The PDK used here is IHP SG13G2 with a modified .lib file: the timing, capacitance and power values were changed, while the .lef, .gds and wire RC files are unchanged. All results below are for the modified .lib, and differ from what the original PDK gives.

`src/rtl/lcd_pkg.sv`:
```
// Shared types and constants for the LCD command host: opcodes, FSM states,
// and image/IRAM geometry.
package lcd_pkg;

  localparam int IMG_W  = 8;
  localparam int ADDR_W = 6;
  localparam int CMD_W  = 4;
  localparam int CNT_W  = 8;
  localparam int SUM_W  = 16;
  localparam int WCNT_W = 7;

  typedef enum logic [CMD_W-1:0] {
    OP_WRITE       = 4'h0,
    OP_SHIFT_UP    = 4'h1,
    OP_SHIFT_DOWN  = 4'h2,
    OP_SHIFT_LEFT  = 4'h3,
    OP_SHIFT_RIGHT = 4'h4,
    OP_MAX         = 4'h5,
    OP_MIN         = 4'h6,
    OP_AVG         = 4'h7,
    OP_ROT_CCW     = 4'h8,
    OP_ROT_CW      = 4'h9,
    OP_MIRROR_X    = 4'hA,
    OP_MIRROR_Y    = 4'hB
  } opcode_e;

  typedef enum logic [1:0] {
    ST_IDLE,
    ST_ISSUE,
    ST_WAIT_ACK,
    ST_WAIT_DONE
  } state_e;

  // Opcodes above MIRROR_Y have no controller meaning.
  function automatic logic op_legal(input logic [CMD_W-1:0] op);
    return op <= CMD_W'(OP_MIRROR_Y);
  endfunction

endpackage

```
`src/rtl/lcd_cmd_fifo.sv`:
```
// Command queue: DEPTH-entry FIFO, pointers carry one extra wrap bit so that
// full and empty are distinguishable without a separate counter.
module lcd_cmd_fifo #(
  parameter int DEPTH = 8,
  parameter int W     = 4
) (
  input  logic         clk,
  input  logic         reset,
  input  logic         push,
  input  logic         pop,
  input  logic [W-1:0] wdata,
  output logic [W-1:0] rdata,
  output logic         full,
  output logic         empty
);

  localparam int AW = $clog2(DEPTH);

  logic [AW:0]               wp_q, wp_d, rp_q, rp_d;
  logic [DEPTH-1:0][W-1:0]   mem_q, mem_d;
  logic                      do_push, do_pop;

  assign empty   = (wp_q == rp_q);
  assign full    = (wp_q[AW] != rp_q[AW]) && (wp_q[AW-1:0] == rp_q[AW-1:0]);
  assign do_push = push & ~full;
  assign do_pop  = pop & ~empty;
  assign rdata   = mem_q[rp_q[AW-1:0]];

  always_comb begin
    mem_d = mem_q;
    wp_d  = wp_q;
    rp_d  = rp_q;
    if (do_push) begin
      mem_d[wp_q[AW-1:0]] = wdata;
      wp_d                = wp_q + 1'b1;
    end
    if (do_pop) rp_d = rp_q + 1'b1;
  end

  always_ff @(posedge clk or negedge reset) begin
    if (!reset) begin
      wp_q  <= '0;
      rp_q  <= '0;
      mem_q <= '0;
    end else begin
      wp_q  <= wp_d;
      rp_q  <= rp_d;
      mem_q <= mem_d;
    end
  end

endmodule

```
`src/rtl/lcd_cmd_host.sv`:
```
// Host-side sequencer for the LCD image controller: queues opcodes, hands them
// over one at a time, and records completion count and IRAM write signature.
module lcd_cmd_host
  import lcd_pkg::*;
#(
  parameter int DEPTH   = 8,
  parameter int TIMEOUT = 255
) (
  input  logic              clk,
  input  logic              reset,
  input  logic [CMD_W-1:0]  req_cmd,
  input  logic              req_valid,
  output logic              req_ready,
  output logic [CMD_W-1:0]  cmd,
  output logic              cmd_valid,
  input  logic              busy,
  input  logic              done,
  input  logic              IRAM_valid,
  input  logic [ADDR_W-1:0] IRAM_A,
  input  logic [IMG_W-1:0]  IRAM_D,
  output logic [CNT_W-1:0]  cmd_count,
  output logic [SUM_W-1:0]  wr_sum,
  output logic [WCNT_W-1:0] wr_cnt,
  output logic              idle,
  output logic              err
);

  localparam int TW = $clog2(TIMEOUT + 1);

  state_e              state_q, state_d;
  logic [CMD_W-1:0]    cmd_q, cmd_d, fifo_rdata;
  logic [CNT_W-1:0]    cnt_q, cnt_d;
  logic [SUM_W-1:0]    sum_q, sum_d;
  logic [WCNT_W-1:0]   wcnt_q, wcnt_d;
  logic [TW-1:0]       tmo_q, tmo_d;
  logic                err_q, err_d;
  logic                fifo_full, fifo_empty, push, pop;
  logic                waiting, complete, tmo_hit;
  logic                unused_iram_a;

  assign unused_iram_a = ^IRAM_A;

  assign push     = req_valid & op_legal(req_cmd);
  assign waiting  = (state_q == ST_WAIT_ACK) || (state_q == ST_WAIT_DONE);
  assign complete = (state_q == ST_WAIT_DONE) && !busy && done;
  assign tmo_hit  = (tmo_q == TW'(TIMEOUT - 1));

  lcd_cmd_fifo #(.DEPTH(DEPTH), .W(CMD_W)) u_fifo (
    .clk   (clk),
    .reset (reset),
    .push  (push),
    .pop   (pop),
    .wdata (req_cmd),
    .rdata (fifo_rdata),
    .full  (fifo_full),
    .empty (fifo_empty)
  );

  always_ff @(posedge clk or negedge reset) begin
    if (!reset) state_q <= ST_IDLE;
    else        state_q <= state_d;
  end

  // Completion beats timeout in WAIT_DONE; in WAIT_ACK timeout wins so the
  // counter can never run past the compare value.
  always_comb begin
    state_d = state_q;
    unique case (state_q)
      ST_IDLE:      if (!fifo_empty && !busy) state_d = ST_ISSUE;
      ST_ISSUE:     state_d = ST_WAIT_ACK;
      ST_WAIT_ACK:  if (tmo_hit) state_d = ST_IDLE;
                    else if (busy) state_d = ST_WAIT_DONE;
      ST_WAIT_DONE: if (complete || tmo_hit) state_d = ST_IDLE;
      default:      state_d = ST_IDLE;
    endcase
  end

  always_comb begin
    cmd_valid = (state_q == ST_ISSUE) || (state_q == ST_WAIT_ACK);
    pop       = (state_q == ST_IDLE) && !fifo_empty && !busy;
    idle      = (state_q == ST_IDLE) && fifo_empty;
  end

  always_comb begin
    cmd_d  = pop ? fifo_rdata : cmd_q;
    cnt_d  = complete ? cnt_q + 8'd1 : cnt_q;
    err_d  = err_q | (req_valid & ~op_legal(req_cmd)) | (waiting & tmo_hit & ~complete);
    tmo_d  = tmo_q;
    sum_d  = sum_q;
    wcnt_d = wcnt_q;
    if (state_q == ST_ISSUE) begin
      tmo_d  = '0;
      sum_d  = '0;
      wcnt_d = '0;
    end else if (waiting) begin
      tmo_d = tmo_q + 1'b1;
      if (IRAM_valid) begin
        sum_d = sum_q + {{(SUM_W-IMG_W){1'b0}}, IRAM_D};
        if (wcnt_q != '1) wcnt_d = wcnt_q + 1'b1;
      end
    end
  end

  always_ff @(posedge clk or negedge reset) begin
    if (!reset) begin
      cmd_q  <= '0;
      cnt_q  <= '0;
      sum_q  <= '0;
      wcnt_q <= '0;
      tmo_q  <= '0;
      err_q  <= 1'b0;
    end else begin
      cmd_q  <= cmd_d;
      cnt_q  <= cnt_d;
      sum_q  <= sum_d;
      wcnt_q <= wcnt_d;
      tmo_q  <= tmo_d;
      err_q  <= err_d;
    end
  end

  assign req_ready = ~fifo_full;
  assign cmd       = cmd_q;
  assign cmd_count = cnt_q;
  assign wr_sum    = sum_q;
  assign wr_cnt    = wcnt_q;
  assign err       = err_q;

endmodule

```
`config.mk`:
```
export PLATFORM = ihp-sg13g2
export DESIGN_NAME = lcd_cmd_host
export DESIGN_NICKNAME = d
export VERILOG_FILES = /design/src/rtl/lcd_pkg.sv /design/src/rtl/lcd_cmd_fifo.sv /design/src/rtl/lcd_cmd_host.sv
export SDC_FILE = /design/constraint.sdc
export NUM_CORES = 1
export LEC_CHECK = 0
export BUFFER_PORTS_ARGS = -buffer_cell sg13g2_buf_2
export CAP_MARGIN = 20
export CORE_ASPECT_RATIO = 0.8
export CORE_MARGIN = 22
export CORE_UTILIZATION = 45
export CTS_CLUSTER_DIAMETER = 200
export DETAILED_ROUTE_END_ITERATION = 8
export GPL_ROUTABILITY_DRIVEN = 0
export LIB_FILES = /design/modified/sg13g2_stdcell_typ_1p20V_25C.lib
export PLACE_DENSITY_LB_ADDON = 0.25
export SYNTH_ARGS = -nofsm -noshare
export SYNTH_HDL_FRONTEND = slang
export SYNTH_SLANG_ARGS = --single-unit
```
`constraint.sdc`:
```
create_clock -name clk -period 1.4 [get_ports clk]
set_input_delay 0.35 -clock clk [delete_from_list [all_inputs] [get_ports clk]]
set_output_delay 0.35 -clock clk [all_outputs]
set_load 0.01 [all_outputs]
```
`ihp-sg13g2_excerpts/config.mk`:
```
# Excerpt of ihp-sg13g2/config.mk
# The design's config.mk overrides what is set with ?=.
export DONT_USE_CELLS += \
sg13g2_lgcp_1 \
sg13g2_sighold \
sg13g2_slgcp_1 \
sg13g2_dfrbp_2
export MIN_ROUTING_LAYER    ?= Metal2
export MAX_ROUTING_LAYER    ?= Metal5
```
`ihp-sg13g2_excerpts/tech.lef`:
```
# Excerpt of ihp-sg13g2/lef/sg13g2_tech.lef
LAYER Metal1
  TYPE ROUTING ;
  DIRECTION HORIZONTAL ;
  PITCH 0.42 ;
  WIDTH 0.16 ;
END Metal1
LAYER Metal2
  TYPE ROUTING ;
  DIRECTION VERTICAL ;
  PITCH 0.48 ;
  WIDTH 0.20 ;
END Metal2
LAYER Metal3
  TYPE ROUTING ;
  DIRECTION HORIZONTAL ;
  PITCH 0.42 ;
  WIDTH 0.20 ;
END Metal3
LAYER Metal4
  TYPE ROUTING ;
  DIRECTION VERTICAL ;
  PITCH 0.48 ;
  WIDTH 0.20 ;
END Metal4
LAYER Metal5
  TYPE ROUTING ;
  DIRECTION HORIZONTAL ;
  PITCH 0.42 ;
  WIDTH 0.20 ;
END Metal5
# Excerpt of ihp-sg13g2/lef/sg13g2_stdcell.lef
SITE CoreSite
  CLASS CORE ;
  SIZE 0.48 BY 3.78 ;
END CoreSite
```
`ihp-sg13g2_excerpts/setRC.tcl`:
```
# Excerpt of ihp-sg13g2/setRC.tcl
# kohm/um and pF/um, for estimates until the routed wires are extracted.
set_layer_rc -layer Metal2 -resistance 2.53519E-03 -capacitance 1.69121E-04
set_layer_rc -layer Metal3 -resistance 1.54329E-03 -capacitance 1.82832E-04
set_layer_rc -layer Metal4 -resistance 6.31424E-04 -capacitance 1.66454E-04
set_layer_rc -layer Metal5 -resistance 6.84051E-04 -capacitance 8.57431E-05
set_wire_rc -signal -resistance 2.07259E-03 -capacitance 1.73072E-04
set_wire_rc -clock -resistance 2.48603E-03 -capacitance 1.44812E-04
```
`ihp-sg13g2_excerpts/modified/cells.lib`:
```
/* modified .lib (not the original values) */
/* An excerpt, not the whole library; the values are the modified ones that the flow read. Cells:
   for some kinds of gate, the type with the most instances after synthesis of run 1. Some cells of
   the worst setup path after layout of run 1 are included. Some of that path's arcs have their
   delay table, with only the index points near the path's slews and loads. Where several tables fit
   an arc's edges, the slowest sets its delay; tables that set no delay on this path are left out.
   Further tables are examples, with their first few index points only. Other cells, attributes and
   tables are omitted. */
/* /design/modified/sg13g2_stdcell_typ_1p20V_25C.lib (modified) */
library (sg13g2_stdcell_typ_1p20V_25C) {
  delay_model : table_lookup;
  capacitive_load_unit (1,pf);
  leakage_power_unit : "1pW";
  time_unit : "1ns";
  voltage_unit : "1V";
  nom_voltage : 1.2;
  power_lut_template (POWER_7x7ds1) {
    variable_1 : input_transition_time;
    variable_2 : total_output_net_capacitance;
  }
  lu_table_template (TIMING_DELAY_7x7ds1) {
    variable_1 : input_net_transition;
    variable_2 : total_output_net_capacitance;
  }
  power_lut_template (passive_POWER_7x1ds1) {
    variable_1 : input_transition_time;
  }
  cell (sg13g2_a21oi_1) {
    area : 9.072;
    cell_leakage_power : 108.753;
    pin (Y) {
      direction : "output";
      function : "!((A1*A2)+B1)";
    }
    pin (A1) {
      direction : "input";
      capacitance : 0.0022303;
    }
    pin (A2) {
      direction : "input";
      capacitance : 0.00225662;
    }
    pin (B1) {
      direction : "input";
      capacitance : 0.00212993;
    }
  }
  cell (sg13g2_a221oi_1) {
    area : 14.5152;
    pin (Y) {
      direction : "output";
      function : "!((A1*A2)+(B1*B2)+C1)";
      timing () {
        related_pin : "B2";
        timing_sense : negative_unate;
        timing_type : combinational;
        when : "(A1 * !A2 * B1 * !C1)";
        cell_rise (TIMING_DELAY_7x7ds1) {
          index_1 ("0.0186, 0.0966");
          index_2 ("0.001, 0.0234, 0.039");
          values ( \
            "0.0998225, 0.285417, 0.413062", \
            "0.126728, 0.313959, 0.441914" \
          );
        }
      }
    }
    pin (A1) {
      direction : "input";
      capacitance : 0.00219525;
    }
    pin (A2) {
      direction : "input";
      capacitance : 0.00222183;
    }
    pin (B1) {
      direction : "input";
      capacitance : 0.00216415;
    }
    pin (B2) {
      direction : "input";
      capacitance : 0.00223524;
    }
    pin (C1) {
      direction : "input";
      capacitance : 0.00211337;
    }
  }
  cell (sg13g2_and2_1) {
    area : 9.072;
    cell_leakage_power : 156.875;
    pin (X) {
      direction : "output";
      function : "(A*B)";
      timing () {
        related_pin : "A";
        timing_sense : positive_unate;
        timing_type : combinational;
        cell_rise (TIMING_DELAY_7x7ds1) {
          index_1 ("0.0186, 0.0966, 0.174");
          index_2 ("0.001, 0.0234");
          values ( \
            "0.0662975, 0.135082", \
            "0.0984872, 0.168245", \
            "0.119611, 0.190195" \
          );
        }
      }
    }
    pin (A) {
      direction : "input";
      capacitance : 0.0020849;
    }
    pin (B) {
      direction : "input";
      capacitance : 0.00207962;
    }
  }
  cell (sg13g2_buf_1) {
    area : 7.2576;
    cell_leakage_power : 75.0156;
    pin (X) {
      direction : "output";
      function : "A";
    }
    pin (A) {
      direction : "input";
      capacitance : 0.00178808;
    }
  }
  cell (sg13g2_buf_2) {
    area : 9.072;
    pin (X) {
      direction : "output";
      function : "A";
      timing () {
        related_pin : "A";
        timing_sense : positive_unate;
        timing_type : combinational;
        cell_rise (TIMING_DELAY_7x7ds1) {
          index_1 ("0.0186, 0.0966, 0.174");
          index_2 ("0.001, 0.0468");
          values ( \
            "0.0538256, 0.121154", \
            "0.0897681, 0.158134", \
            "0.113024, 0.182812" \
          );
        }
      }
    }
    pin (A) {
      direction : "input";
      capacitance : 0.00206922;
    }
  }
  cell (sg13g2_dfrbpq_1) {
    area : 48.9888;
    cell_leakage_power : 520.726;
    pin (Q) {
      direction : "output";
      function : "IQ";
    }
    pin (CLK) {
      direction : "input";
      capacitance : 0.00238192;
      internal_power () {
        rise_power (passive_POWER_7x1ds1) {
          index_1 ("0.0186, 0.0966");
          values ( \
            "0.00684902, 0.00660951" \
          );
        }
      }
    }
    pin (D) {
      direction : "input";
      capacitance : 0.00122087;
    }
    pin (RESET_B) {
      direction : "input";
      capacitance : 0.00437453;
    }
    ff (IQ,IQN) {
      clear : "RESET_B'";
      clocked_on : "CLK";
      next_state : "D";
    }
  }
  cell (sg13g2_dfrbpq_2) {
    area : 50.8032;
    pin (Q) {
      direction : "output";
      function : "IQ";
      timing () {
        related_pin : "CLK";
        timing_sense : non_unate;
        timing_type : rising_edge;
        cell_rise (TIMING_DELAY_7x7ds1) {
          index_1 ("0.0186, 0.0966");
          index_2 ("0.001, 0.0468");
          values ( \
            "0.155755, 0.222498", \
            "0.190676, 0.25741" \
          );
        }
      }
    }
    pin (CLK) {
      direction : "input";
      capacitance : 0.00238999;
    }
    pin (D) {
      direction : "input";
      capacitance : 0.00122402;
    }
    pin (RESET_B) {
      direction : "input";
      capacitance : 0.00441242;
    }
    ff (IQ,IQN) {
      clear : "RESET_B'";
      clocked_on : "CLK";
      next_state : "D";
    }
  }
  cell (sg13g2_inv_1) {
    area : 5.4432;
    cell_leakage_power : 59.853;
    pin (Y) {
      direction : "output";
      function : "!(A)";
      timing () {
        related_pin : "A";
        timing_sense : negative_unate;
        timing_type : combinational;
        cell_rise (TIMING_DELAY_7x7ds1) {
          index_1 ("0.0186, 0.0966");
          index_2 ("0.001, 0.0234, 0.039");
          values ( \
            "0.0232381, 0.0959335, 0.144795", \
            "0.0450117, 0.143938, 0.194746" \
          );
        }
      }
    }
    pin (A) {
      direction : "input";
      capacitance : 0.00226529;
    }
  }
  cell (sg13g2_mux2_1) {
    area : 18.144;
    cell_leakage_power : 165.047;
    pin (X) {
      direction : "output";
      function : "(!S*A0)+(S*A1)";
      timing () {
        related_pin : "S";
        timing_sense : negative_unate;
        timing_type : combinational;
        when : "(A0 * !A1)";
        cell_fall (TIMING_DELAY_7x7ds1) {
          index_1 ("0.0186, 0.0966");
          index_2 ("0.001, 0.0234");
          values ( \
            "0.167714, 0.247668", \
            "0.20811, 0.287976" \
          );
        }
      }
      internal_power () {
        related_pin : "S";
        rise_power (POWER_7x7ds1) {
          index_1 ("0.0186, 0.0966");
          index_2 ("0.001, 0.0234");
          values ( \
            "0.00998445, 0.0104031", \
            "0.00988397, 0.0102814" \
          );
        }
      }
    }
    pin (A0) {
      direction : "input";
      capacitance : 0.00225225;
    }
    pin (A1) {
      direction : "input";
      capacitance : 0.00233653;
    }
    pin (S) {
      direction : "input";
      capacitance : 0.00409075;
    }
  }
  cell (sg13g2_nand2_1) {
    area : 7.2576;
    cell_leakage_power : 60.1217;
    pin (Y) {
      direction : "output";
      function : "!(A*B)";
    }
    pin (A) {
      direction : "input";
      capacitance : 0.00187585;
    }
    pin (B) {
      direction : "input";
      capacitance : 0.00193578;
    }
  }
  cell (sg13g2_nand2_2) {
    area : 10.8864;
    pin (Y) {
      direction : "output";
      function : "!(A*B)";
      timing () {
        related_pin : "A";
        timing_sense : negative_unate;
        timing_type : combinational;
        cell_fall (TIMING_DELAY_7x7ds1) {
          index_1 ("0.0186, 0.0966, 0.174");
          index_2 ("0.001, 0.0468, 0.078");
          values ( \
            "0.0383074, 0.177312, 0.269079", \
            "0.0671566, 0.234441, 0.327324", \
            "0.083434, 0.284063, 0.382644" \
          );
        }
      }
    }
    pin (A) {
      direction : "input";
      capacitance : 0.00363455;
    }
    pin (B) {
      direction : "input";
      capacitance : 0.00371353;
    }
  }
  cell (sg13g2_nor2_1) {
    area : 7.2576;
    cell_leakage_power : 59.7049;
    pin (Y) {
      direction : "output";
      function : "!(A+B)";
    }
    pin (A) {
      direction : "input";
      capacitance : 0.00228051;
    }
    pin (B) {
      direction : "input";
      capacitance : 0.00218929;
    }
  }
  cell (sg13g2_nor3_2) {
    area : 16.3296;
    pin (Y) {
      direction : "output";
      function : "!(A+B+C)";
      timing () {
        related_pin : "A";
        timing_sense : negative_unate;
        timing_type : combinational;
        cell_fall (TIMING_DELAY_7x7ds1) {
          index_1 ("0.0966, 0.174, 0.3294");
          index_2 ("0.001, 0.0468");
          values ( \
            "0.0832218, 0.18856", \
            "0.109303, 0.242431", \
            "0.145226, 0.324633" \
          );
        }
      }
    }
    pin (A) {
      direction : "input";
      capacitance : 0.00431977;
    }
    pin (B) {
      direction : "input";
      capacitance : 0.00431385;
    }
    pin (C) {
      direction : "input";
      capacitance : 0.00417889;
    }
  }
  cell (sg13g2_o21ai_1) {
    area : 9.072;
    cell_leakage_power : 97.5128;
    pin (Y) {
      direction : "output";
      function : "!((A1+A2)*B1)";
      timing () {
        related_pin : "A1";
        timing_sense : negative_unate;
        timing_type : combinational;
        cell_rise (TIMING_DELAY_7x7ds1) {
          index_1 ("0.0186, 0.0966, 0.174");
          index_2 ("0.001, 0.0234");
          values ( \
            "0.0962518, 0.322023", \
            "0.137302, 0.368686", \
            "0.163993, 0.408622" \
          );
        }
      }
    }
    pin (A1) {
      direction : "input";
      capacitance : 0.00266352;
    }
    pin (A2) {
      direction : "input";
      capacitance : 0.00263907;
    }
    pin (B1) {
      direction : "input";
      capacitance : 0.00253561;
    }
  }
  cell (sg13g2_or3_1) {
    area : 12.7008;
    cell_leakage_power : 82.9076;
    pin (X) {
      direction : "output";
      function : "(A+B+C)";
      timing () {
        related_pin : "A";
        timing_sense : positive_unate;
        timing_type : combinational;
        cell_rise (TIMING_DELAY_7x7ds1) {
          index_1 ("0.0186, 0.0966");
          index_2 ("0.001, 0.0234");
          values ( \
            "0.0587463, 0.120299", \
            "0.0959522, 0.157864" \
          );
        }
      }
    }
    pin (A) {
      direction : "input";
      capacitance : 0.0020235;
    }
    pin (B) {
      direction : "input";
      capacitance : 0.00197155;
    }
    pin (C) {
      direction : "input";
      capacitance : 0.0018744;
    }
  }
  cell (sg13g2_xnor2_1) {
    area : 14.5152;
    cell_leakage_power : 122.703;
    pin (Y) {
      direction : "output";
      function : "!(A^B)";
      internal_power () {
        related_pin : "B";
        rise_power (POWER_7x7ds1) {
          index_1 ("0.0186, 0.0966");
          index_2 ("0.001, 0.0234");
          values ( \
            "0.00779557, 0.00776317", \
            "0.00746512, 0.00761962" \
          );
        }
      }
    }
    pin (A) {
      direction : "input";
      capacitance : 0.0053407;
    }
    pin (B) {
      direction : "input";
      capacitance : 0.00483389;
    }
  }
  cell (sg13g2_xor2_1) {
    area : 14.5152;
    pin (X) {
      direction : "output";
      function : "(A^B)";
      timing () {
        related_pin : "B";
        timing_sense : positive_unate;
        timing_type : combinational;
        when : "!A";
        cell_rise (TIMING_DELAY_7x7ds1) {
          index_1 ("0.0186, 0.0966");
          index_2 ("0.001, 0.0234, 0.039");
          values ( \
            "0.0815961, 0.221648, 0.318517", \
            "0.115732, 0.258151, 0.35584" \
          );
        }
      }
    }
    pin (A) {
      direction : "input";
      capacitance : 0.00545801;
    }
    pin (B) {
      direction : "input";
      capacitance : 0.00487883;
    }
  }
}
```
# results with the modified .lib
# Cells and area after synthesis of run 1, for the excerpt's cell types
[synth_cells_by_type] lib_cell="dfrbpq_1" count=86 area_um2=4213.0
[synth_cells_by_type] lib_cell="nand2_1" count=40 area_um2=290.3
[synth_cells_by_type] lib_cell="mux2_1" count=38 area_um2=689.5
[synth_cells_by_type] lib_cell="o21ai_1" count=26 area_um2=235.9
[synth_cells_by_type] lib_cell="buf_1" count=26 area_um2=188.7
[synth_cells_by_type] lib_cell="nor2_1" count=24 area_um2=174.2
[synth_cells_by_type] lib_cell="inv_1" count=24 area_um2=130.6
[synth_cells_by_type] lib_cell="xnor2_1" count=22 area_um2=319.3
[synth_cells_by_type] lib_cell="a21oi_1" count=19 area_um2=172.4
[synth_cells_by_type] lib_cell="xor2_1" count=14 area_um2=203.2
[synth_cells_by_type] lib_cell="and2_1" count=6 area_um2=54.4
[synth_cells_by_type] lib_cell="or3_1" count=5 area_um2=63.5
[synth_cells_by_type] lib_cell="nor3_2" count=4 area_um2=65.3
[synth_cells_by_type] lib_cell="buf_2" count=3 area_um2=27.2
[synth_cells_by_type] lib_cell="a221oi_1" count=2 area_um2=29.0
[synth_cells_by_type] lib_cell="nand2_2" count=2 area_um2=21.8
[synth_cells_by_type] lib_cell="other types (19)" count=84 area_um2=1164.6
[synth_cells_by_type] lib_cell="total" count=425 area_um2=8043.0

# Cell delays on the worst setup path of the routed design of run 1
# Loads are pin plus wire capacitance. Wire resistance can move a delay away from a plain table lookup.
[layout_path_start] path_kind="flip-flop to flip-flop" launch_clk_at_ns=0.2516
[layout_arcs] lib_cell="dfrbpq_2" pins="CLK to Q" edge_in_out="rise to rise" input_wire_delay_ns=0.0000 input_transition_ns=0.0252 fanout=2 load_cap_pF=0.0134 arc_delay_ns=0.1766
[layout_arcs] lib_cell="xor2_1" pins="B to X" edge_in_out="rise to rise" input_wire_delay_ns=0.0003 input_transition_ns=0.0378 fanout=2 load_cap_pF=0.0096 arc_delay_ns=0.1442
[layout_arcs] lib_cell="nor3_2" pins="A to Y" edge_in_out="rise to fall" input_wire_delay_ns=0.0001 input_transition_ns=0.1136 fanout=2 load_cap_pF=0.0066 arc_delay_ns=0.1025
[layout_arcs] lib_cell="a221oi_1" pins="B2 to Y" edge_in_out="fall to rise" input_wire_delay_ns=0.0001 input_transition_ns=0.0638 fanout=1 load_cap_pF=0.0029 arc_delay_ns=0.1314
[layout_arcs] lib_cell="buf_2" pins="A to X" edge_in_out="rise to rise" input_wire_delay_ns=0.0000 input_transition_ns=0.0997 fanout=5 load_cap_pF=0.0220 arc_delay_ns=0.1219
[layout_arcs] lib_cell="nand2_2" pins="A to Y" edge_in_out="rise to fall" input_wire_delay_ns=0.0003 input_transition_ns=0.0542 fanout=4 load_cap_pF=0.0200 arc_delay_ns=0.1144
[layout_arcs] lib_cell="nor3_2" pins="B to Y" edge_in_out="fall to rise" input_wire_delay_ns=0.0001 input_transition_ns=0.1017 fanout=2 load_cap_pF=0.0082 arc_delay_ns=0.1808
[layout_arcs] lib_cell="buf_2" pins="A to X" edge_in_out="rise to rise" input_wire_delay_ns=0.0001 input_transition_ns=0.1413 fanout=3 load_cap_pF=0.0172 arc_delay_ns=0.1275
[layout_arcs] lib_cell="mux2_1" pins="S to X" edge_in_out="rise to fall" input_wire_delay_ns=0.0003 input_transition_ns=0.0470 fanout=1 load_cap_pF=0.0041 arc_delay_ns=0.1935
[layout_capture] arrival_time_ns=1.5457 t_required_ns=1.5382 path_slack_ns=-0.0075

# results with the modified .lib
==> results of run 1 <==
==> logic make-up (layout without fill, tap and decap cells) <==
family,count (synthesis),count (layout),synth area share (%)
and+or+nand+nor,138,138,15.5
muxes,46,46,12.4
buffers and inverters,58,218,5.71
xor gates and xnor gates,36,36,6.50
DFF,86,86,52.4
AOI/OAI and AO/OA,61,61,7.51
==> synth_stat cells, types with 6 or more instances <==
cell type / instances
dfrbpq_1: 86
a21oi_1: 19
mux4_1: 8
nand4_1: 8
inv_1: 24
buf_1: 26
o21ai_1: 26
xnor2_1: 22
a21o_1: 6
nand3b_1: 6
nand2_1: 40
nor2b_1: 6
nor2_1: 24
a22oi_1: 7
xor2_1: 14
mux2_1: 38
and2_1: 6
nand3_1: 14
nor3_1: 7
==> area by class of cell <==
type,instances,area (um2)
clock buffer,17,749
clock inverter,10,54.4
fill,941,7550
inverter,24,132
multi-input combinational,281,3430
sequential,86,4230
timing repair buffer,167,1340
==> power groups by stage <==
stage          clock network, mW  registers, mW  logic, mW
6_report                    2.68           3.27       2.70
5_1_grt                     2.80           3.34       2.97
4_1_cts                     2.71           3.26       2.58
3_5_place_dp                   0           3.26       2.55
3_3_place_gp                   0           3.24       2.49
2_1_floorplan                  0           3.20       1.75
==> per-layer routing <==
metal / wire (um) / track usage, % / up-vias
Metal1: - / - / 1838
Metal2: 7780 / 15.5 / 1545
Metal3: 6640 / 10.5 / 35
Metal4: 141 / 0 / 0
Metal5: 0 / 0 / -
==> per-stage QoR <==
stage	instances	TNS, ns	setup slack (ns)
after CTS	567	-0.0131	-0.0131
final	585	-0.0126	-0.00753
after global placement	539	-1.58	-0.154
after global routing	585	-2.49	-0.159
after floorplan	425	-0.269	-0.105
after detailed placement	539	-2.07	-0.180
==> worst min-delay path by stage <==
| stage | depth (start not counted) | end | startpoint | slack [ns] |
|---|---|---|---|---|
| after floorplan | 1 | u_fifo.rp_q[3] | u_fifo.rp_q[3] | 0.26 |
| after global placement | 1 | cmd_count[7] | cmd_count[7] | 0.26 |
| after detailed placement | 1 | cmd_count[7] | cmd_count[7] | 0.26 |
| after CTS | 1 | cmd_count[7] | cmd_count[7] | 0.27 |
| after global routing | 1 | cmd_count[3] | cmd_count[3] | 0.28 |
| final | 1 | cmd_count[7] | cmd_count[7] | 0.26 |
==> critical path, stage by stage (launching register included) <==
cell,delay [ns]
dfrbpq_2,0.18
xor2_1,0.14
nor3_2,0.10
a221oi_1,0.13
buf_2,0.12
nand2_2,0.11
nor3_2,0.18
buf_2,0.13
mux2_1,0.19
==> registers in the layout, summed over array words and instances, names as in the netlist <==
signal	count
u_fifo.rp_q	4
cmd	4
cmd_count	8
u_fifo.mem_q	32
wr_cnt	7
u_fifo.wp_q	4
tmo_q	8
state_q	2
wr_sum	16
err	1
==> layout by cell type, fill, tap and decap left out, drive strengths merged <==
cell type | netlist | routed
a21o | 6 | 6
a21oi | 20 | 20
a221oi | 2 | 2
a22oi | 7 | 7
and2 | 6 | 6
and3 | 1 | 1
and4 | 1 | 1
buf | 34 | 184
dfrbpq | 86 | 86
inv | 24 | 34
mux2 | 38 | 38
mux4 | 8 | 8
nand2 | 42 | 42
nand2b | 3 | 3
nand3 | 14 | 14
nand3b | 6 | 6
nand4 | 8 | 8
nor2 | 28 | 28
nor2b | 6 | 6
nor3 | 11 | 11
nor4 | 3 | 3
o21ai | 26 | 26
or2 | 3 | 3
or3 | 5 | 5
or4 | 1 | 1
xnor2 | 22 | 22
xor2 | 14 | 14
==> what timing repair did <==
action | 4_1_cts | 5_1_grt
pin swaps | 1 | 25
resized for setup | 4 | 24
setup buffers | 1 | 18
setup endpoints to repair | 9 | 42
gates cloned | 0 | 0
hold buffers | 0 | 0
==> impl_metrics.csv, run 1 <==
group,metric,value,unit
synth,synth_top_area_share,52.4,%
timing,fin_crit_sh,101,%
die,chipWidth,193,um
setup_path,r2r-end,"u_fifo.mem_q[12]",
synth,synth.area.top_cells,"dfrbpq_1 (52%), mux2_1 (8.6%), xnor2_1 (4.0%)",
synth,synthCells,425,
grt,antenna_found_initial,0,
setup_path,crit_path_end,"u_fifo.mem_q[12]",
layout,layout-drive-gt1-share,20.2,%
timing,clock.fmax,710,MHz
power_and_ir_drop,p_seq_share,37.8,%
routing,drt-initial-drc-count,169,
routing,dr.pass1.iters,4,
power_and_ir_drop,clock_power_share,31.0,%
timing,clock_skew,0.00547,ns
power_and_ir_drop,switching_share,25.8,%
timing,hold-worst-slack,0.261,ns
clock_tree,clock_path_buffers,2,
die,die_area,31600,um2
die,row_count,31,
clock_tree,cts_tree,"built",
place,placed_cell_area,8900,um2
place,dp_hpwl,10900,um
layout,final_util,56.8,%
die,die_y,164,um
power_and_ir_drop,powerDensity,870,nW/um2
place,portBuffers,56,
synth,synth_cell_types,35,
grt,grt_max_degree,17,
grt,grt_pass1_wl,22800,um
setup_path,rrSetupSlack,-0.008,ns
layout,design_area,9940,um2
clock_tree,cts.clk_slew.worst_paths,0.03,ns
power_and_ir_drop,ir_drop,0.0126,V
die,ios,63,
die,start_util,46.0,%
run_status,violations,"fanout limit, setup timing",
timing,drv_slew,0,
timing,setup-violations-final,4,
setup_path,cp-startpoint,"u_fifo.rp_q[2]",
worst_hold_path,worstHoldPathType,"reg -> reg",
die,design.core.area,17500,um2
clock_tree,clk_latency,0.25,ns
grt,overflow,0,
synth,synth_top_cell_by_area,"dfrbpq_1",
power_and_ir_drop,combPwrFrac,31.2,%
synth,yosys_warnings,1,
setup_path,worstPathArrival,1.55,ns
power_and_ir_drop,switching_power,2.23,mW
power_and_ir_drop,internal_power,6.41,mW
timing,setup_slack,-0.00753,ns
setup_path,cp-start-kind,"flop",
grt,grt_pass1_vias,3565,
clock_tree,cts_made_buffers,17,
routing,antenna_left,0,
routing,routed_wl,14600,um
setup_path,cp_max_fo,5,
clock_tree,htree_levels,4,
layout,syn_to_final_growth,23.6,%
timing,tightest_slew,0.289,ns
setup_path,r2r_start,"u_fifo.rp_q[2]",
timing,relSlewSlack,88.5,%
timing,drv_fanout,1,
power_and_ir_drop,finalPower,8.65,mW
setup_path,required,1.54,ns
run_status,outcome,"finished, violations left",
synth,syn-mean-instance-area,18.9,um2
timing,timing_hold_violations_final,0,
setup_path,worstSetupEndpointType,"flop",
clock_tree,cts.sinks,86,
power_and_ir_drop,leakagePower,342,nW
setup_path,r2r_cells,8,
setup_path,crit_type,"reg -> reg",
layout,fin_nets,601,
grt,grt_usage,6.36,%
synth,syn-num-nets,449,
synth,ys_seq_elements,86,
synth,ys.flop_type,"dfrbpq_1",
routing,viasPerCell,5.84,
layout,diodes,0,
routing,wl_per_cell,24.9,um
synth,syn_area,8040,um2
die,nWellTaps,0,
run,cap_violations,0,
timing,fin_crit,1.41,ns
clock_tree,root_buffer,"buf_8",
synth,yosysSeqAreaShare,52.4,%
routing,drc,0,
routing,vias,3418,
timing,rsz0062_at_grt,"true",
No activity file was read; power rests on OpenSTA's default activity.
==> run 2: changes to the inputs <==
--- a/config.mk
+++ b/config.mk
@@ -15,6 +15,7 @@
 export GPL_ROUTABILITY_DRIVEN = 0
 export LIB_FILES = /design/modified/sg13g2_stdcell_typ_1p20V_25C.lib
 export PLACE_DENSITY_LB_ADDON = 0.25
+export SKIP_CTS_REPAIR_TIMING = 1
 export SYNTH_ARGS = -nofsm -noshare
 export SYNTH_HDL_FRONTEND = slang
 export SYNTH_SLANG_ARGS = --single-unit
# results with the modified .lib
==> impl_metrics.csv, run 2 (same netlist as run 1, synthesis figures left out) <==
group,metric,value,unit
setup_path,r2r_cells,8,
layout,syn_to_final_growth,23.3,%
worst_hold_path,holdPathStages,1,
routing,antenna_left,0,
grt,grt_pass1_vias,3560,
setup_path,slowest_delay,0.18,ns
power_and_ir_drop,leakagePower,342,nW
layout,design_area,9910,um2
clock_tree,clock_path_buffers,2,
setup_path,cp-start-kind,"flop",
timing,finalSetupTns,-0.0117,ns
routing,dr.pass1.iters,4,
routing,drt-initial-drc-count,152,
clock_tree,cts.clk_slew.worst_paths,0.03,ns
place,pre_cts_ws,-0.180,ns
routing,viasPerCell,5.86,
timing,drv_slew,0,
run,cap_violations,0,
grt,grt_usage,6.36,%
grt,grt_max_degree,17,
setup_path,r2r_start,"u_fifo.rp_q[2]",
grt,grt_pass1_wl,22800,um
routing,vias,3397,
clock_tree,cts_tree,"built",
setup_path,path_depth,5,
timing,rsz0062_at_grt,"true",
layout,layout-drive-gt1-share,20.9,%
setup_path,rrSetupSlack,0.01,ns
routing,routed_wl,14600,um
clock_tree,htree_levels,4,
timing,clock.fmax,708,MHz
die,row_count,31,
clock_tree,root_buffer,"buf_8",
die,nWellTaps,0,
setup_path,crit_path_end,"idle",
layout,diodes,0,
grt,antenna_found_initial,0,
setup_path,cp_max_fo,2,
timing,tightest_slew,0.297,ns
setup_path,required,1.05,ns
power_and_ir_drop,powerDensity,867,nW/um2
timing,drv_fanout,1,
layout,final_cell_mix,"buf_1 (91), dfrbpq_1 (75), buf_2 (71)",
layout,top_register,"u_fifo.mem_q",
worst_hold_path,worstHoldPathType,"reg -> reg",
grt,overflow,0,
run_status,outcome,"finished, violations left",
setup_path,worstPathArrival,1.06,ns
setup_path,worstPathCellList,"xor2_1 > buf_1 > or4_1 > nor3_2 > buf_2",
place,placed_cell_area,8900,um2
clock_tree,cts_made_buffers,17,
setup_path,crit_type,"reg -> out",
timing,timing_hold_violations_final,0,
routing,wl_per_cell,25.1,um
die,chipWidth,193,um
die,design.core.area,17500,um2
setup_path,cp-startpoint,"u_fifo.wp_q[3]",
power_and_ir_drop,ir_drop,0.0126,V
power_and_ir_drop,finalPower,8.60,mW
layout,largest_reg_flops,32,
place,portBuffers,56,
timing,relSlewSlack,88.2,%
die,die_area,31600,um2
timing,clock_skew,0.00502,ns
setup_path,r2r-end,"u_fifo.mem_q[6]",
setup_path,crit_family,"simple AND/OR/NAND/NOR gates",
place,dp_hpwl,10900,um
die,start_util,46.0,%
setup_path,worst_path_max_delay_cell,"dfrbpq_2",
run_status,violations,"fanout limit, setup timing",
layout,fin_nets,596,
clock_tree,clk_latency,0.25,ns
setup_path,worstSetupEndpointType,"output port",
die,die_y,164,um
clock_tree,cts.sinks,86,
setup_path,crit_buf_inv,2,
die,ios,63,
timing,setup_slack,-0.0117,ns
timing,fin_crit_sh,101,%
timing,setup-violations-final,1,
timing,fin_crit,1.41,ns
layout,layout_commonest_cell,"buf_1",
routing,drc,0,
-- run 2: worst min path at each step --
stage | startpoint | endpoint | slack (ns)
detailed placement | cmd_count[7] | cmd_count[7] | 0.26
CTS | cmd_count[7] | cmd_count[7] | 0.27
floorplan | u_fifo.rp_q[3] | u_fifo.rp_q[3] | 0.26
finish | cmd_count[7] | cmd_count[7] | 0.26
global route | cmd_count[3] | cmd_count[3] | 0.28
global placement | cmd_count[7] | cmd_count[7] | 0.26
-- run 2: final cells by class --
class                   count  area (um2)
flip-flops and latches     86        4230
inverters                  24         132
repair buffers            162        1300
multi-input cells         281        3440
clock buffers              17         749
clock inverters            10        54.4
fillers                   944        7580
-- run 2: report_power, final --
part | switching [mW] | internal [mW]
combinational | 1.15 | 1.50
clock | 0.690 | 1.98
sequential | 0.376 | 2.90
total | 2.22 | 6.38
-- run 2: worst reg2reg max path, delay by kind of cell, from the launching register on --
kind / cells / stage delay (ns)
mux: 1 / 0.21
buf+inv: 2 / 0.25
simple gates: 3 / 0.36
flops: 1 / 0.18
compound gates: 1 / 0.13
xor+xnor: 1 / 0.14
-- run 2: metrics by stage --
stage                     utilization [%]  instances  hold slack, ns
after global placement               50.9        539           0.257
final                                56.7        580           0.261
after detailed placement             50.9        539           0.261
after CTS                            55.5        566           0.268
after floorplan                         -        425           0.255
after global routing                 56.7        580           0.284
-- run 2: routing by layer --
metal | part of all wire, % | global-route usage, % | wire (um)
Metal2 | 53 | 15.5 | 7730
Metal3 | 46 | 10.5 | 6650
Metal4 | 1.3 | 0 | 183
Metal5 | 0 | 0 | 0
==> run 3: changes to the inputs <==
==> constraint.sdc (replaced) <==
create_clock -name clk -period 1.2 [get_ports clk]
set_input_delay 0.3 -clock clk [delete_from_list [all_inputs] [get_ports clk]]
set_output_delay 0.3 -clock clk [all_outputs]
set_load 0.01 [all_outputs]
# results with the modified .lib
==> impl_metrics.csv, run 3 (same netlist as run 1, synthesis figures left out) <==
group,metric,value,unit
layout,syn_to_final_growth,30.0,%
timing,setup-violations-final,50,
routing,antenna_left,0,
layout,diodes,0,
routing,dr.pass1.iters,4,
setup_path,slowest_delay,0.22,ns
setup_path,worstPathCellList,"xor2_1 > buf_1 > or4_1 > nor3_2 > buf_2",
grt,overflow,0,
clock_tree,htree_levels,4,
layout,fin_nets,643,
layout,fin_cells,627,
setup_path,crit_buf_inv,2,
setup_path,worstSetupEndpointType,"output port",
die,nWellTaps,0,
setup_path,crit_family,"simple AND/OR/NAND/NOR gates",
grt,grt_max_degree,17,
power_and_ir_drop,leakagePower,330,nW
timing,setup_slack,-0.223,ns
clock_tree,cts_made_buffers,17,
place,dp_hpwl,11500,um
grt,grt_usage,6.54,%
place,pre_cts_ws,-0.301,ns
routing,routed_wl,15300,um
setup_path,crit_type,"reg -> out",
grt,grt_pass1_wl,23300,um
setup_path,worst_path_max_delay_cell,"or4_1",
die,chipWidth,193,um
layout,top_register,"u_fifo.mem_q",
timing,tightest_slew,0.328,ns
timing,drv_fanout,1,
timing,drv_slew,0,
timing,timing_hold_violations_final,0,
place,portBuffers,56,
die,die_y,164,um
setup_path,cp_max_fo,2,
clock_tree,cts.sinks,86,
setup_path,r2r_start,"u_fifo.rp_q[2]",
worst_hold_path,worstHoldPathType,"reg -> reg",
layout,layout_commonest_cell,"buf_1",
layout,layout-drive-gt1-share,24.9,%
die,row_count,31,
clock_tree,root_buffer,"buf_8",
setup_path,worstPathArrival,1.12,ns
worst_hold_path,hold_end,"cmd_count[7]",
layout,largest_reg_flops,32,
routing,vias,3505,
timing,clock.fmax,703,MHz
grt,grt_pass1_vias,3623,
clock_tree,clock_path_buffers,2,
setup_path,rrSetupSlack,-0.18,ns
run_status,outcome,"finished, violations left",
timing,hold-worst-slack,0.272,ns
layout,final_cell_mix,"buf_1 (116), buf_2 (86), dfrbpq_1 (78)",
place,place_inst,572,
clock_tree,clk_latency,0.25,ns
clock_tree,cts.clk_slew.worst_paths,0.02,ns
routing,drt-initial-drc-count,183,
run,cap_violations,0,
die,design.core.area,17500,um2
worst_hold_path,hold_start,"cmd_count[7]",
grt,antenna_found_initial,0,
power_and_ir_drop,powerDensity,996,nW/um2
routing,drc,0,
worst_hold_path,holdPathStages,1,
die,start_util,46.0,%
timing,relSlewSlack,86.9,%
clock_tree,cts_tree,"built",
setup_path,cp-start-kind,"flop",
setup_path,required,0.90,ns
power_and_ir_drop,ir_drop,0.0108,V
routing,wl_per_cell,24.4,um
die,die_area,31600,um2
routing,viasPerCell,5.59,
timing,fin_crit,1.42,ns
timing,rsz0062_at_grt,"true",
timing,fin_crit_sh,119,%
setup_path,path_depth,5,
setup_path,r2r_cells,8,
setup_path,r2r-end,"u_fifo.mem_q[13]",
run_status,violations,"fanout limit, setup timing",
timing,clock_skew,0.00616,ns
die,ios,63,
run 3: where the power goes:
group	internal [mW]	total (mW)	switching, mW
Clock	2.32	3.11	0.793
Sequential	3.37	3.78	0.405
Combinational	2.06	3.52	1.47
run 3: worst max path at each step:
stage	start	to	slack, ns
after floorplan	busy	cmd_count[7]	-0.25
after global placement	IRAM_valid	wr_sum[15]	-0.28
after detailed placement	IRAM_valid	wr_sum[15]	-0.30
after CTS	u_fifo.wp_q[0]	idle	-0.28
after global routing	u_fifo.wp_q[2]	u_fifo.mem_q[30]	-0.34
final	u_fifo.rp_q[2]	idle	-0.22
run 3: routing by layer:
layer | routed length (um) | global-route usage, %
Metal3 | 6970 | 11.0
Metal5 | 0 | 0
Metal4 | 133 | 0
Metal2 | 8190 | 15.7
run 3: metrics by stage:
step                      area [um2]  util [%]  TNS, ns  power [mW]
after floorplan                 8150         -    -3.25        5.88
after global placement          9180      52.5    -8.32        6.89
after detailed placement        9180      52.5    -9.49        6.98
after CTS                       9980      57.1    -6.96        10.2
after global routing           10500      59.8   -12.74        11.0
final                          10500      59.8    -5.64        10.4
run 3: final cells by class:
type,instances,area (um2)
clock buffer,17,749
clock inverter,10,54.4
fill,903,7040
inverter,24,132
multi-input combinational,281,3510
sequential,86,4230
timing repair buffer,209,1780
